[src/rtl/epass_fee_unit_if.sv]
// Lane-controller <-> E-pass fee unit bus: phase strobes, card reader, top-up port, result.
// Latency: none, wires only.
// Backpressure: none; every strobe is a single-cycle event that the fee unit always accepts.
// Ports (master = controller/reader side, slave = fee unit):
//   init, count, cal, card_valid, card_id, topup_en, topup_id, topup_amt  master -> slave
//   valid_Epass, done, fee, transit_ticks                                slave  -> master
interface epass_fee_unit_if #(
    parameter int ID_W  = 3,
    parameter int BAL_W = 12
);
    logic              init;
    logic              count;
    logic              cal;
    logic              card_valid;
    logic [ID_W-1:0]   card_id;
    logic              topup_en;
    logic [ID_W-1:0]   topup_id;
    logic [BAL_W-1:0]  topup_amt;
    logic [1:0]        valid_Epass;
    logic              done;
    logic [BAL_W-1:0]  fee;
    logic [15:0]       transit_ticks;

    modport master (
        output init, count, cal, card_valid, card_id, topup_en, topup_id, topup_amt,
        input  valid_Epass, done, fee, transit_ticks
    );

    modport slave (
        input  init, count, cal, card_valid, card_id, topup_en, topup_id, topup_amt,
        output valid_Epass, done, fee, transit_ticks
    );
endinterface

[src/rtl/epass_fee_unit.sv]
// Toll-lane E-pass stage: transit timer, fee computation, balance table with deduct and top-up.
// Latency: cal -> valid_Epass=11 in 1 cycle; card_valid -> done/result in 2 cycles.
// Backpressure: none; result is held in RESULT until the controller asserts init.
// Ports: clk, reset_n (async active-low), bus (epass_fee_unit_if.slave).
// Optional feature macro SPEED_FINE_EN: adds FINE to the fee when transit_ticks < MIN_TIME at cal.
module epass_fee_unit #(
    parameter int NUM_CARDS = 8,
    parameter int ID_W      = 3,
    parameter int BAL_W     = 12,
    parameter int INIT_BAL  = 100,
    parameter int BASE_FEE  = 20,
    parameter int TICK_DIV  = 1000,
    parameter int MIN_TIME  = 5,
    parameter int FINE      = 50,
    parameter int TIMEOUT   = 200
) (
    input  logic             clk,
    input  logic             reset_n,
    epass_fee_unit_if.slave  bus
);

    typedef enum logic [1:0] {
        S_IDLE,
        S_WAIT_CARD,
        S_CHECK,
        S_RESULT
    } state_t;

    localparam logic [BAL_W-1:0] BAL_MAX = '1;
    localparam int PRE_W = (TICK_DIV > 1) ? $clog2(TICK_DIV) : 1;
    localparam int TO_W  = (TIMEOUT > 1) ? $clog2(TIMEOUT + 1) : 1;

    // Clamp a constant into the balance range.
    function automatic logic [BAL_W-1:0] sat_bal(input longint v);
        if (v > longint'(BAL_MAX)) return BAL_MAX;
        return v[BAL_W-1:0];
    endfunction

    function automatic logic [BAL_W-1:0] sat_add(input logic [BAL_W-1:0] a,
                                                 input logic [BAL_W-1:0] b);
        logic [BAL_W:0] s;
        s = {1'b0, a} + {1'b0, b};
        return s[BAL_W] ? BAL_MAX : s[BAL_W-1:0];
    endfunction

    localparam logic [BAL_W-1:0] INIT_BAL_V = sat_bal(longint'(INIT_BAL));
    localparam logic [BAL_W-1:0] FEE_BASE   = sat_bal(longint'(BASE_FEE));
`ifdef SPEED_FINE_EN
    localparam logic [BAL_W-1:0] FEE_FINED  = sat_bal(longint'(BASE_FEE) + longint'(FINE));
`endif

    state_t            state_q, state_d;
    logic [1:0]        vld_epass_q, vld_epass_d;
    logic              done_q, done_d;
    logic [BAL_W-1:0]  fee_q, fee_d;
    logic [ID_W-1:0]   id_q, id_d;
    logic [PRE_W-1:0]  pre_q, pre_d;
    logic [15:0]       ticks_q, ticks_d;
    logic [PRE_W-1:0]  to_pre_q, to_pre_d;
    logic [TO_W-1:0]   to_ticks_q, to_ticks_d;
    logic [BAL_W-1:0]  bal_q [NUM_CARDS];
    logic [BAL_W-1:0]  bal_d [NUM_CARDS];

    logic [BAL_W-1:0]  fee_calc;
    logic              card_known;
    logic [BAL_W-1:0]  card_bal;
    logic              deduct;

    // Fee is frozen from the transit time seen on the cal cycle.
    always_comb begin
`ifdef SPEED_FINE_EN
        fee_calc = (int'(ticks_q) < MIN_TIME) ? FEE_FINED : FEE_BASE;
`else
        fee_calc = FEE_BASE;
`endif
    end

    // Balance of the latched card; ids beyond the table read as unknown.
    always_comb begin
        card_known = 1'b0;
        card_bal   = '0;
        for (int i = 0; i < NUM_CARDS; i++) begin
            if (id_q == ID_W'(i)) begin
                card_known = 1'b1;
                card_bal   = bal_q[i];
            end
        end
    end

    always_comb begin
        state_d     = state_q;
        vld_epass_d = vld_epass_q;
        done_d      = 1'b0;
        fee_d       = fee_q;
        id_d        = id_q;
        pre_d       = pre_q;
        ticks_d     = ticks_q;
        to_pre_d    = to_pre_q;
        to_ticks_d  = to_ticks_q;
        deduct      = 1'b0;

        // Transit timer: runs on count, cleared by init, saturates.
        if (bus.init) begin
            pre_d   = '0;
            ticks_d = '0;
        end else if (bus.count) begin
            if (pre_q == PRE_W'(TICK_DIV - 1)) begin
                pre_d = '0;
                if (ticks_q != 16'hFFFF) ticks_d = ticks_q + 16'd1;
            end else begin
                pre_d = pre_q + PRE_W'(1);
            end
        end

        case (state_q)
            S_IDLE: begin
                vld_epass_d = 2'b00;
                if (bus.cal) begin
                    fee_d       = fee_calc;
                    vld_epass_d = 2'b11;
                    to_pre_d    = '0;
                    to_ticks_d  = '0;
                    state_d     = S_WAIT_CARD;
                end
            end
            S_WAIT_CARD: begin
                // init wins over a card read in the same cycle.
                if (bus.init) begin
                    vld_epass_d = 2'b00;
                    state_d     = S_IDLE;
                end else if (bus.card_valid) begin
                    id_d    = bus.card_id;
                    state_d = S_CHECK;
                end else if (to_pre_q == PRE_W'(TICK_DIV - 1)) begin
                    to_pre_d = '0;
                    if (to_ticks_q == TO_W'(TIMEOUT - 1)) begin
                        vld_epass_d = 2'b01;
                        done_d      = 1'b1;
                        state_d     = S_RESULT;
                    end else begin
                        to_ticks_d = to_ticks_q + TO_W'(1);
                    end
                end else begin
                    to_pre_d = to_pre_q + PRE_W'(1);
                end
            end
            S_CHECK: begin
                if (bus.init) begin
                    vld_epass_d = 2'b00;
                    state_d     = S_IDLE;
                end else begin
                    done_d  = 1'b1;
                    state_d = S_RESULT;
                    // Sufficiency uses the balance before any same-cycle top-up.
                    if (card_known && (card_bal >= fee_q)) begin
                        vld_epass_d = 2'b10;
                        deduct      = 1'b1;
                    end else begin
                        vld_epass_d = 2'b01;
                    end
                end
            end
            S_RESULT: begin
                if (bus.init) begin
                    vld_epass_d = 2'b00;
                    state_d     = S_IDLE;
                end
            end
            default: begin
                vld_epass_d = 2'b00;
                state_d     = S_IDLE;
            end
        endcase

        // Top-up applies first, then the deduction: sat(bal + amt) - fee.
        // No underflow: deduct implies bal >= fee and the top-up only grows bal.
        for (int i = 0; i < NUM_CARDS; i++) begin
            bal_d[i] = bal_q[i];
            if (bus.topup_en && (bus.topup_id == ID_W'(i)))
                bal_d[i] = sat_add(bal_d[i], bus.topup_amt);
            if (deduct && (id_q == ID_W'(i)))
                bal_d[i] = bal_d[i] - fee_q;
        end
    end

    always_ff @(posedge clk or negedge reset_n) begin
        if (!reset_n) begin
            state_q     <= S_IDLE;
            vld_epass_q <= 2'b00;
            done_q      <= 1'b0;
            fee_q       <= '0;
            id_q        <= '0;
            pre_q       <= '0;
            ticks_q     <= '0;
            to_pre_q    <= '0;
            to_ticks_q  <= '0;
            for (int i = 0; i < NUM_CARDS; i++) bal_q[i] <= INIT_BAL_V;
        end else begin
            state_q     <= state_d;
            vld_epass_q <= vld_epass_d;
            done_q      <= done_d;
            fee_q       <= fee_d;
            id_q        <= id_d;
            pre_q       <= pre_d;
            ticks_q     <= ticks_d;
            to_pre_q    <= to_pre_d;
            to_ticks_q  <= to_ticks_d;
            for (int i = 0; i < NUM_CARDS; i++) bal_q[i] <= bal_d[i];
        end
    end

    assign bus.valid_Epass   = vld_epass_q;
    assign bus.done          = done_q;
    assign bus.fee           = fee_q;
    assign bus.transit_ticks = ticks_q;

endmodule

[src/flat_wrapper.sv]
// flat-port wrapper written by rule: the top's interface ports become plain ports
module epass_fee_unit_flat 
#(
    parameter int NUM_CARDS = 8,
    parameter int ID_W      = 3,
    parameter int BAL_W     = 12,
    parameter int INIT_BAL  = 100,
    parameter int BASE_FEE  = 20,
    parameter int TICK_DIV  = 1000,
    parameter int MIN_TIME  = 5,
    parameter int FINE      = 50,
    parameter int TIMEOUT   = 200
)
  (clk, reset_n, bus_init, bus_count, bus_cal, bus_card_valid, bus_card_id, bus_topup_en, bus_topup_id, bus_topup_amt, bus_valid_Epass, bus_done, bus_fee, bus_transit_ticks);
  epass_fee_unit_if #(.ID_W(ID_W), .BAL_W(BAL_W)) bus_i ();
  input  logic clk;
  input  logic reset_n;
  input wire logic [$bits(bus_i.init)-1:0] bus_init;
  input wire logic [$bits(bus_i.count)-1:0] bus_count;
  input wire logic [$bits(bus_i.cal)-1:0] bus_cal;
  input wire logic [$bits(bus_i.card_valid)-1:0] bus_card_valid;
  input wire logic [$bits(bus_i.card_id)-1:0] bus_card_id;
  input wire logic [$bits(bus_i.topup_en)-1:0] bus_topup_en;
  input wire logic [$bits(bus_i.topup_id)-1:0] bus_topup_id;
  input wire logic [$bits(bus_i.topup_amt)-1:0] bus_topup_amt;
  output wire logic [$bits(bus_i.valid_Epass)-1:0] bus_valid_Epass;
  output wire logic [$bits(bus_i.done)-1:0] bus_done;
  output wire logic [$bits(bus_i.fee)-1:0] bus_fee;
  output wire logic [$bits(bus_i.transit_ticks)-1:0] bus_transit_ticks;
  assign bus_i.init = bus_init;
  assign bus_i.count = bus_count;
  assign bus_i.cal = bus_cal;
  assign bus_i.card_valid = bus_card_valid;
  assign bus_i.card_id = bus_card_id;
  assign bus_i.topup_en = bus_topup_en;
  assign bus_i.topup_id = bus_topup_id;
  assign bus_i.topup_amt = bus_topup_amt;
  assign bus_valid_Epass = bus_i.valid_Epass;
  assign bus_done = bus_i.done;
  assign bus_fee = bus_i.fee;
  assign bus_transit_ticks = bus_i.transit_ticks;
  epass_fee_unit #(.NUM_CARDS(NUM_CARDS), .ID_W(ID_W), .BAL_W(BAL_W), .INIT_BAL(INIT_BAL), .BASE_FEE(BASE_FEE), .TICK_DIV(TICK_DIV), .MIN_TIME(MIN_TIME), .FINE(FINE), .TIMEOUT(TIMEOUT)) u_core (.clk(clk), .reset_n(reset_n), .bus(bus_i));
endmodule
[config.mk]
export PLATFORM = asap7
export DESIGN_NAME = epass_fee_unit_flat
export DESIGN_NICKNAME = d
export VERILOG_FILES = /design/src/rtl/epass_fee_unit_if.sv /design/src/rtl/epass_fee_unit.sv /design/src/flat_wrapper.sv
export SDC_FILE = /design/constraint.sdc
export NUM_CORES = 1
export LEC_CHECK = 0
export BUFFER_PORTS_ARGS = -buffer_cell BUFx2_ASAP7_75t_R
export CORE_UTILIZATION = 50
export CORNER = BC
export CTS_BUF_LIST = BUFx16f_ASAP7_75t_R
export DETAILED_ROUTE_END_ITERATION = 10
export GPL_TIMING_DRIVEN = 0
export PLACE_DENSITY = 0.7
export SLEW_MARGIN = 20
export SYNTH_ARGS = -nofsm -noshare
export SYNTH_HDL_FRONTEND = slang
export SYNTH_SLANG_ARGS = --single-unit
[constraint.sdc]
# times in ps, capacitances in fF
create_clock -name clk -period 1030 [get_ports clk]
set_input_delay 51.5 -clock clk [delete_from_list [all_inputs] [get_ports clk]]
set_output_delay 51.5 -clock clk [all_outputs]
set_load 1 [all_outputs]
==> results of run 1 <==
metrics by stage:
stage	hold WS (ps)	util, %	instance area [sq um]	total power [mW]
2_1_floorplan	25.71	-	233.5	1.065
3_3_place_gp	39.25	53.84	240.6	1.151
3_5_place_dp	39.82	54.06	241.6	1.158
4_1_cts	5.560	55.98	250.2	1.446
5_1_grt	10.85	55.98	250.2	1.494
6_report	14.50	55.98	250.2	1.451
synth_stat cells (8+ instances only):
cell and instances:
INVx1 169, DFFASRHQNx1 149, XNOR2x2 136, NAND2x1 132, AND2x2 116, AO21x1 101
AND3x1 83, BUFx2 71, OR3x1 69, OA21x2 68, OR2x2 54, MAJx2 50
NOR2x1 47, AOI21x1 39, OA211x2 39, AO221x1 35, AND4x1 34, OAI21x1 34
OR4x1 29, AO22x1 28, BUFx3 24, XOR2x2 24, AO31x2 22, FAx1 19
AOI22x1 18, AOI211x1 15, OR5x1 14, AO32x1 11, AOI221x1 10, BUFx6f 10
INVx2 10, OAI22x1 10, AND5x1 9, OA22x2 9, XNOR2x1 9, NAND3x1 8
OA31x2 8
final cells by class:
| cell class | count | area [sq um] |
|---|---|---|
| plain buffers | 110 | 9.608 |
| clock buffers | 17 | 5.453 |
| clock inverters | 15 | 3.106 |
| fillers | 2381 | 196.8 |
| inverters | 179 | 7.975 |
| multi-input cells | 1308 | 152.5 |
| flip-flops and latches | 149 | 56.48 |
| well taps | 156 | 4.549 |
| tie cells | 159 | 6.955 |
| repair buffers | 38 | 3.543 |
power by group through the flow:
| stage | logic [mW] | registers [mW] | clock network, mW |
|---|---|---|---|
| 6_report | 0.819 | 0.347 | 0.285 |
| 5_1_grt | 0.845 | 0.351 | 0.297 |
| 4_1_cts | 0.811 | 0.346 | 0.289 |
| 2_1_floorplan | 0.728 | 0.338 | 0 |
| 3_5_place_dp | 0.808 | 0.350 | 0 |
| 3_3_place_gp | 0.800 | 0.351 | 0 |
registers in the layout, indices dropped and copies added, names as in the netlist:
name,flops
u_core.bus.transit_ticks,16
u_core.id_q,3
u_core.pre_q,10
u_core.state_q,2
u_core.bal_q,96
u_core.bus.done,1
u_core.bus.fee,1
u_core.bus.valid_Epass,2
u_core.to_ticks_q,8
u_core.to_pre_q,10
routing by layer:
layer | part of all wire (%) | global-route usage, % | up-vias
M7 | 0 | 0 | -
M6 | 0 | 0 | 0
M5 | 2.2 | 2.768 | 0
M4 | 13 | 4.399 | 113
M3 | 51 | 27.35 | 1258
M2 | 34 | 28.52 | 9883
M1 | - | - | 6340
cells by family after synthesis:
logic type	synth area share, %
AO/OA/AOI/OAI	25.54
XOR/XNOR	12.25
adder cells (fa/ha/maj)	4.606
buffers and inverters	7.758
flip-flops	24.92
other	0.03860
AND/OR/NAND/NOR	24.89
critical path, cell delays in order:
cell     delay [ps]
BUFx2            17
INVx1            83
MAJx2            43
MAJx2            20
FAx1             21
MAJx2            29
AO21x1           16
AO21x1           20
AOI21x1          24
AO22x1           31
BUFx3            23
AND2x2           17
AO221x1          25
AND5x2           30
XNOR2x1          17
worst max path at each step:
stage / start / to / depth (start not counted)
global route: bus_topup_amt[1] / u_core.bal_q[23] / 14
global placement: bus_topup_amt[1] / u_core.bal_q[23] / 14
detailed placement: bus_topup_amt[1] / u_core.bal_q[23] / 14
floorplan: bus_topup_amt[1] / u_core.bal_q[59] / 14
finish: bus_topup_amt[1] / u_core.bal_q[59] / 15
CTS: bus_topup_amt[1] / u_core.bal_q[23] / 14
==> out/results.ini, run 1 <==
[clock_network]
numCtsBuffers=17
cts_tree=done
cts_resized=0
htreeDepth=4
cts_setup_buffers=0
cts_root_buf=BUFx16f
clk_latency_ps=52
ctsHoldBuffers=0
cts_max_path_buffers=2
clock_sinks=149
path_clk_slew_ps=10

[layout]
drive_above_1_share_pct=37.22
nNetsFinal=2006
final_cells=2131
n_antenna_cell=0
final_common_cell=INVx1
areaGrowthSynthToFinish_pct=10.38
final_cell_mix=169 x INVx1, 149 x DFFASRHQNx1, 149 x TIEHIx1

[drt]
m2_length_microns=1964
wl_microns=5778
dr_total_vias=17590
ant_nets=0
wl_m3_microns=2962
via_per_inst=8.256
drtPass1Iterations=4
wire_per_inst_microns=2.711
drc=0
drtIter0Drc=502
wl_m4_microns=723

[job]
max_cap_violations=0

[setup_path]
reg2reg_depth=14
crit_required_ps=1062
r2r_slack_ps=641
end_kind=register
critPathKind=input pin to register
crit_arrival_ps=477
cp-start-kind=input pin
path_max_fanout=14
timing.rr.end=u_core.bal_q[83]
reg2reg_from=u_core.bal_q[72]

[power]
switching_share_pct=41.67
p_int_uw=846.2
clkPwrFrac_pct=19.7
p_leak_nw=156.5
pwr-share-comb_pct=56.4
ir_drop_uv=2781
power_density_nw_per_um2=5800
p_switching_uw=604.7
pwr-share-seq_pct=23.9

[global_routing]
grt_max_degree=55
grt_pass1_vias=15560
groute.usage.overall_pct=12.96
overflow=0
grt_first_pass_wirelength_microns=8597

[synth]
async_reset_ff_share_pct=100.0
ys_seq_area_share_pct=24.92
synth_top_cell_by_area=DFFASRHQNx1
synthesis.area_sq_um=226.7
yosysWarnings=1
synthTopCellsByArea=DFFASRHQNx1 25%, XNOR2x2 9.6%, NAND2x1 5.1%
netlist_instances=1748
synth-seq-cells=149
synth_top_cell_area_share_pct=24.92
synth_cell_type_count=53
avgSynthCellArea_sq_um=0.1297
yosys_most_used_dff=DFFASRHQNx1

[timing]
fin_skew_ps=8.623
finalSetupViolCount=0
setup_tns_ps=0
max_slew_margin_pct=40.32
slew_viol_final=0
max_freq_mhz=2249
final.min_clock_period_ps=444.7
finalWorstSetupSlack_ps=585.3
min_period_over_period_pct=43.17
rsz0062_at_grt=no
worstMarginPinSlew_ps=191.0
hold_violations=0

[floorplanning]
die_w_microns=23.29
io_pins=56
row_count=78
die_h_microns=23.29
core_sq_um=446.9
initial_core_util_pct=50.71
die-area_sq_um=542.5

[placed_design]
placed_cells=2099
place.detailed.hpwl_microns=4347
post-place-ws_ps=538.1
gp_congestion=0.6695
io_buffer_count=35

[worst_hold_path]
holdPathStages=2
worstHoldStart=bus_card_id[1]
min_to=u_core.id_q[1]
min_path_type=input pin to register

[status]
status=completed

Power figures use the tool's default switching activity.
==> run 2, diff against run 1 <==
- ABC_AREA: unset -> 1
- clock period: 1030 -> 460 ps (I/O delays scaled with it)
==> out/results.ini, run 2 <==
[status]
status=completed

[synth]
synth_cell_type_count=47
avgSynthCellArea_sq_um=0.1207
yosys_most_used_dff=DFFASRHQNx1
synth_top_cell_by_area=DFFASRHQNx1
synth-seq-cells=149
netlist_instances=1929
synthTopCellsByArea=DFFASRHQNx1 24%, NOR2x1 9.4%, NAND2x1 9.3%
ys_seq_area_share_pct=24.25
synthesis.area_sq_um=232.9
yosysWarnings=1
async_reset_ff_share_pct=100.0
ys_top_cells_by_count=307 x INVx1, 251 x NOR2x1, 248 x NAND2x1, 149 x DFFASRHQNx1, 148 x OAI21x1
synth_top_cell_area_share_pct=24.25
synth_most_common_cell=INVx1

[placed_design]
gp_congestion=0.6011
place_area_sq_um=247.8
io_buffer_count=38
post-place-ws_ps=29.34
place.detailed.hpwl_microns=3937

[timing]
finalWorstSetupSlack_ps=68.61
slew_viol_final=0
hold_violations=0
max_freq_mhz=2555
rsz0062_at_grt=no
min_period_over_period_pct=85.09
fin_skew_ps=5.632
hold-worst-slack_ps=1.024
max_slew_margin_pct=39.54
worstMarginPinSlew_ps=193.5
setup_tns_ps=0
finalSetupViolCount=0
final.min_clock_period_ps=391.4

[drt]
wl_m4_microns=456
wl_m3_microns=2658
wl_microns=5097
drc=0
via_per_inst=7.135
ant_nets=0
drtPass1Iterations=4
drtIter0Drc=268
wire_per_inst_microns=2.192
m2_length_microns=1884
dr_total_vias=16590

[clock_network]
clk_latency_ps=51
cts_max_path_buffers=2
cts_resized=0
htreeDepth=4
numCtsBuffers=17
clock_sinks=149
cts_tree=done
cts_setup_buffers=0
cts_root_buf=BUFx16f
path_clk_slew_ps=10

[power]
ir_drop_uv=6814
p_leak_nw=150.7
power_density_nw_per_um2=16080

[floorplanning]
die_h_microns=23.58
row_count=79
io_pins=56
die-area_sq_um=556.1
core_sq_um=459.6
die_w_microns=23.58
initial_core_util_pct=50.68

[layout]
design_area_sq_um=255.6
nNetsFinal=2198
final_common_cell=INVx1
n_antenna_cell=0
top_register=u_core.bal_q
areaGrowthSynthToFinish_pct=9.760
largest_reg_flops=96
final_cell_mix=308 x INVx1, 251 x NOR2x1, 248 x NAND2x1
drive_above_1_share_pct=22.66

[setup_path]
reg2reg_from=u_core.id_q[2]
critPathLaunch=bus_topup_amt[1]
crit_arrival_ps=423
path_max_fanout=14
reg2reg_depth=12
cp-start-kind=input pin
cp-endpoint=u_core.bal_q[66]
crit_required_ps=492
end_kind=register
r2r_slack_ps=103
timing.rr.end=u_core.bal_q[81]
critPathKind=input pin to register

[global_routing]
groute.usage.overall_pct=11.28
overflow=0
grt_pass1_vias=15380
grt_first_pass_wirelength_microns=7923
grt_max_degree=57

[worst_hold_path]
min_path_type=input pin to async pin

[job]
max_cap_violations=0

-- run 2: cell count changes after synthesis, moves of 51 or more --
cell | previous run | this run
AOI21x1 | 39 | 98
INVx1 | 169 | 307
NAND2x1 | 132 | 248
NAND3x1 | 8 | 59
NOR2x1 | 47 | 251
OAI21x1 | 34 | 148
OR3x1 | 69 | 3
XNOR2x2 | 136 | 69
XOR2x2 | 24 | 96
-- run 2: layout make-up --
cell class                      instances  area (sq um)
Fill cell                            2457         203.9
Multi-Input combinational cell       1403         157.1
Sequential cell                       149         56.48
Inverter                              323         14.48
Tie cell                              159         6.955
Clock buffer                           17         5.453
Buffer                                 52         4.797
Tap cell                              158         4.607
Timing Repair Buffer                   49         4.097
Clock inverter                         15         1.706
-- run 2: metrics by stage --
stage	total power, mW	util (%)	instances
after detailed placement	3.492	53.92	2284
after global placement	3.468	53.78	2282
after floorplan	3.263	-	2086
after CTS	4.107	55.62	2325
after global routing	4.255	55.62	2325
final	4.110	55.62	2325
-- run 2: critical path, stage by stage --
cell and delay [ps]:
BUFx2 20, INVx1 80, FAx1 45, INVx1 22
AOI22x1 14, AO21x1 15, BUFx2 19, AND3x2 27
NOR3x2 24, NAND2x1 22, AOI21x1 12, INVx1 11
OAI21x1 18, NAND3x1 29, XNOR2x2 27
-- run 2: how the worst min path moves through the flow --
stage                                 to                      start  slack (ps)  cells after the start
3_5_place_dp   u_core.bus.valid_Epass[0]  u_core.bus.valid_Epass[0]          38                      1
4_1_cts                 u_core.bal_q[91]                    reset_n         0.8                      2
2_1_floorplan           u_core.bal_q[14]                    reset_n          -3                      0
5_1_grt                   u_core.id_q[2]             bus_card_id[2]         0.8                      3
3_3_place_gp   u_core.bus.valid_Epass[0]  u_core.bus.valid_Epass[0]          38                      1
6_report                u_core.bal_q[72]                    reset_n           1                      2
-- run 2: timing repair --
| item | in CTS | in global routing |
|---|---|---|
| hold endpoints to repair | 41 | 0 |
| hold buffers | 9 | 0 |
| setup endpoints to repair | 0 | 0 |
-- run 2: routing by layer --
| metal | GRT usage [%] | vias to the layer above | share of wire, % |
|---|---|---|---|
| M1 | - | 6361 | - |
| M2 | 25.18 | 9356 | 37 |
| M3 | 24.43 | 790 | 52 |
| M4 | 2.718 | 82 | 8.9 |
| M5 | 2.328 | 0 | 1.9 |
| M6 | 0 | 0 | 0 |
| M7 | 0 | - | 0 |
-- run 2: kinds of logic after synthesis --
| logic type | after synthesis | synth area share [%] |
|---|---|---|
| AOI/OAI and AO/OA | 435 | 21.18 |
| xor gates and xnor gates | 167 | 11.51 |
| other | 2 | 0.03756 |
| adders and majority gates | 31 | 2.341 |
| and+or+nand+nor | 770 | 32.40 |
| buffers and inverters | 375 | 8.276 |
| DFF | 149 | 24.25 |
-- run 2: where the power goes --
| part | internal (mW) | leakage (nW) | total (mW) | switching (mW) |
|---|---|---|---|---|
| Combinational | 1.14 | 127 | 2.62 | 1.48 |
| Clock | 0.357 | 6.49 | 0.608 | 0.251 |
| Sequential | 0.665 | 17.7 | 0.880 | 0.215 |
| Total | 2.16 | 151 | 4.11 | 1.95 |
==> run 3, diff against run 2 <==
==> constraint.sdc (replaced) <==
# times in ps, capacitances in fF
create_clock -name clk -period 460 [get_ports clk]
set_input_delay 0 -clock clk [delete_from_list [all_inputs] [get_ports clk]]
set_output_delay 0 -clock clk [all_outputs]
set_load 1 [all_outputs]
==> out/results.ini, run 3 (synthesis results as in run 2) <==
[status]
status=completed

[placed_design]
gp_congestion=0.6011
io_buffer_count=38
place.detailed.hpwl_microns=3937
post-place-ws_ps=52.34

[timing]
worstMarginPinSlew_ps=192.7
setup_tns_ps=0
max_slew_margin_pct=39.78
slew_viol_final=0
fin_skew_ps=5.422
rsz0062_at_grt=no
hold-worst-slack_ps=3.586
final.min_clock_period_ps=367.6
finalSetupViolCount=0
hold_violations=0
finalWorstSetupSlack_ps=92.38
max_freq_mhz=2720
min_period_over_period_pct=79.92

[clock_network]
cts_setup_buffers=0
cts_root_buf=BUFx16f
cts_max_path_buffers=2
path_clk_slew_ps=10
htreeDepth=4
cts_tree=done
numCtsBuffers=17
ctsHoldBuffers=29
clk_latency_ps=50
clock_sinks=149
cts_resized=0

[global_routing]
groute.usage.overall_pct=11.36
grt_max_degree=57
grt_pass1_vias=15490
grt_first_pass_wirelength_microns=7984
overflow=0

[drt]
wire_per_inst_microns=2.193
wl_microns=5143
via_per_inst=7.155
ant_nets=0
drtPass1Iterations=4
drtIter0Drc=258
dr_total_vias=16780
drc=0

[floorplanning]
core_sq_um=459.6
io_pins=56
die_h_microns=23.58
die-area_sq_um=556.1
row_count=79
initial_core_util_pct=50.68
die_w_microns=23.58

[worst_hold_path]
holdPathStages=5
min_to=u_core.id_q[1]
min_path_type=input pin to register
worstHoldStart=bus_card_id[1]

[power]
ir_drop_uv=6841
power_density_nw_per_um2=16040
p_leak_nw=151.6

[setup_path]
path_max_fanout=14
reg2reg_from=u_core.id_q[2]
reg2reg_depth=12
critPathKind=input pin to register
r2r_slack_ps=101
crit_required_ps=492
crit_arrival_ps=399
timing.rr.end=u_core.bal_q[81]
end_kind=register
cp-start-kind=input pin

[layout]
nNetsFinal=2218
largest_reg_flops=96
drive_above_1_share_pct=23.37
areaGrowthSynthToFinish_pct=10.39
n_antenna_cell=0
final_cell_mix=308 x INVx1, 251 x NOR2x1, 248 x NAND2x1
ff_latch_area_sq_um=56.48
final_common_cell=INVx1
fillers=2467
top_register=u_core.bal_q
multi_input_area_sq_um=157.1

[job]
max_cap_violations=0

## run 3: cell types whose count changed in the layout (fill, tap and decap cells not counted), sizes merged
cell,before,now
BUF,118,138
## run 3: worst max path at each step
stage	start	end	slack, ps	cells after the start
5_1_grt	bus_topup_amt[1]	u_core.bal_q[66]	85	15
6_report	bus_topup_amt[1]	u_core.bal_q[66]	92	15
4_1_cts	bus_topup_amt[1]	u_core.bal_q[66]	102	15
2_1_floorplan	bus_topup_amt[1]	u_core.bal_q[66]	112	15
3_3_place_gp	bus_topup_amt[1]	u_core.bal_q[66]	57	15
3_5_place_dp	bus_topup_amt[1]	u_core.bal_q[66]	52	15
## run 3: cell type report
| cell class | count | area share (%) |
|---|---|---|
| Clock inverter | 15 | 0.6635 |
| Timing Repair Buffer | 69 | 2.161 |
| Tap cell | 158 | 1.792 |
| Clock buffer | 17 | 2.121 |
| Inverter | 323 | 5.631 |
| Buffer | 52 | 1.866 |
| Tie cell | 159 | 2.705 |
| Sequential cell | 149 | 21.97 |
| Multi-Input combinational cell | 1403 | 61.09 |
## run 3: through the flow
stage	total power, mW	std cells	utilization, %	cell area, sq um
2_1_floorplan	3.263	2086	-	239.8
4_1_cts	4.120	2345	55.94	257.1
5_1_grt	4.269	2345	55.94	257.1
6_report	4.124	2345	55.94	257.1
3_3_place_gp	3.468	2282	53.78	247.1
3_5_place_dp	3.492	2284	53.92	247.8
## run 3: routing by layer
metal	share of wire, %	routed length, microns	global-route usage, %
M5	1.8	95	2.307
M7	0	0	0
M6	0	0	0
M4	9.1	467	2.586
M3	52	2684	24.65
M2	37	1896	25.52
## run 3: critical path, cell delays in order
cell and delay (ps):
BUFx2 19, INVx1 79, FAx1 45, INVx1 22
AOI22x1 14, AO21x1 15, BUFx2 19, AND3x2 27
NOR3x2 24, NAND2x1 22, AOI21x1 12, INVx1 11
OAI21x1 18, NAND3x1 29, XNOR2x2 27
## run 3: power by group
part | switching (mW) | leakage [nW] | internal, mW | total (mW)
clock | 0.252 | 6.49 | 0.356 | 0.608
combinational | 1.49 | 127 | 1.15 | 2.63
sequential | 0.215 | 17.7 | 0.665 | 0.880
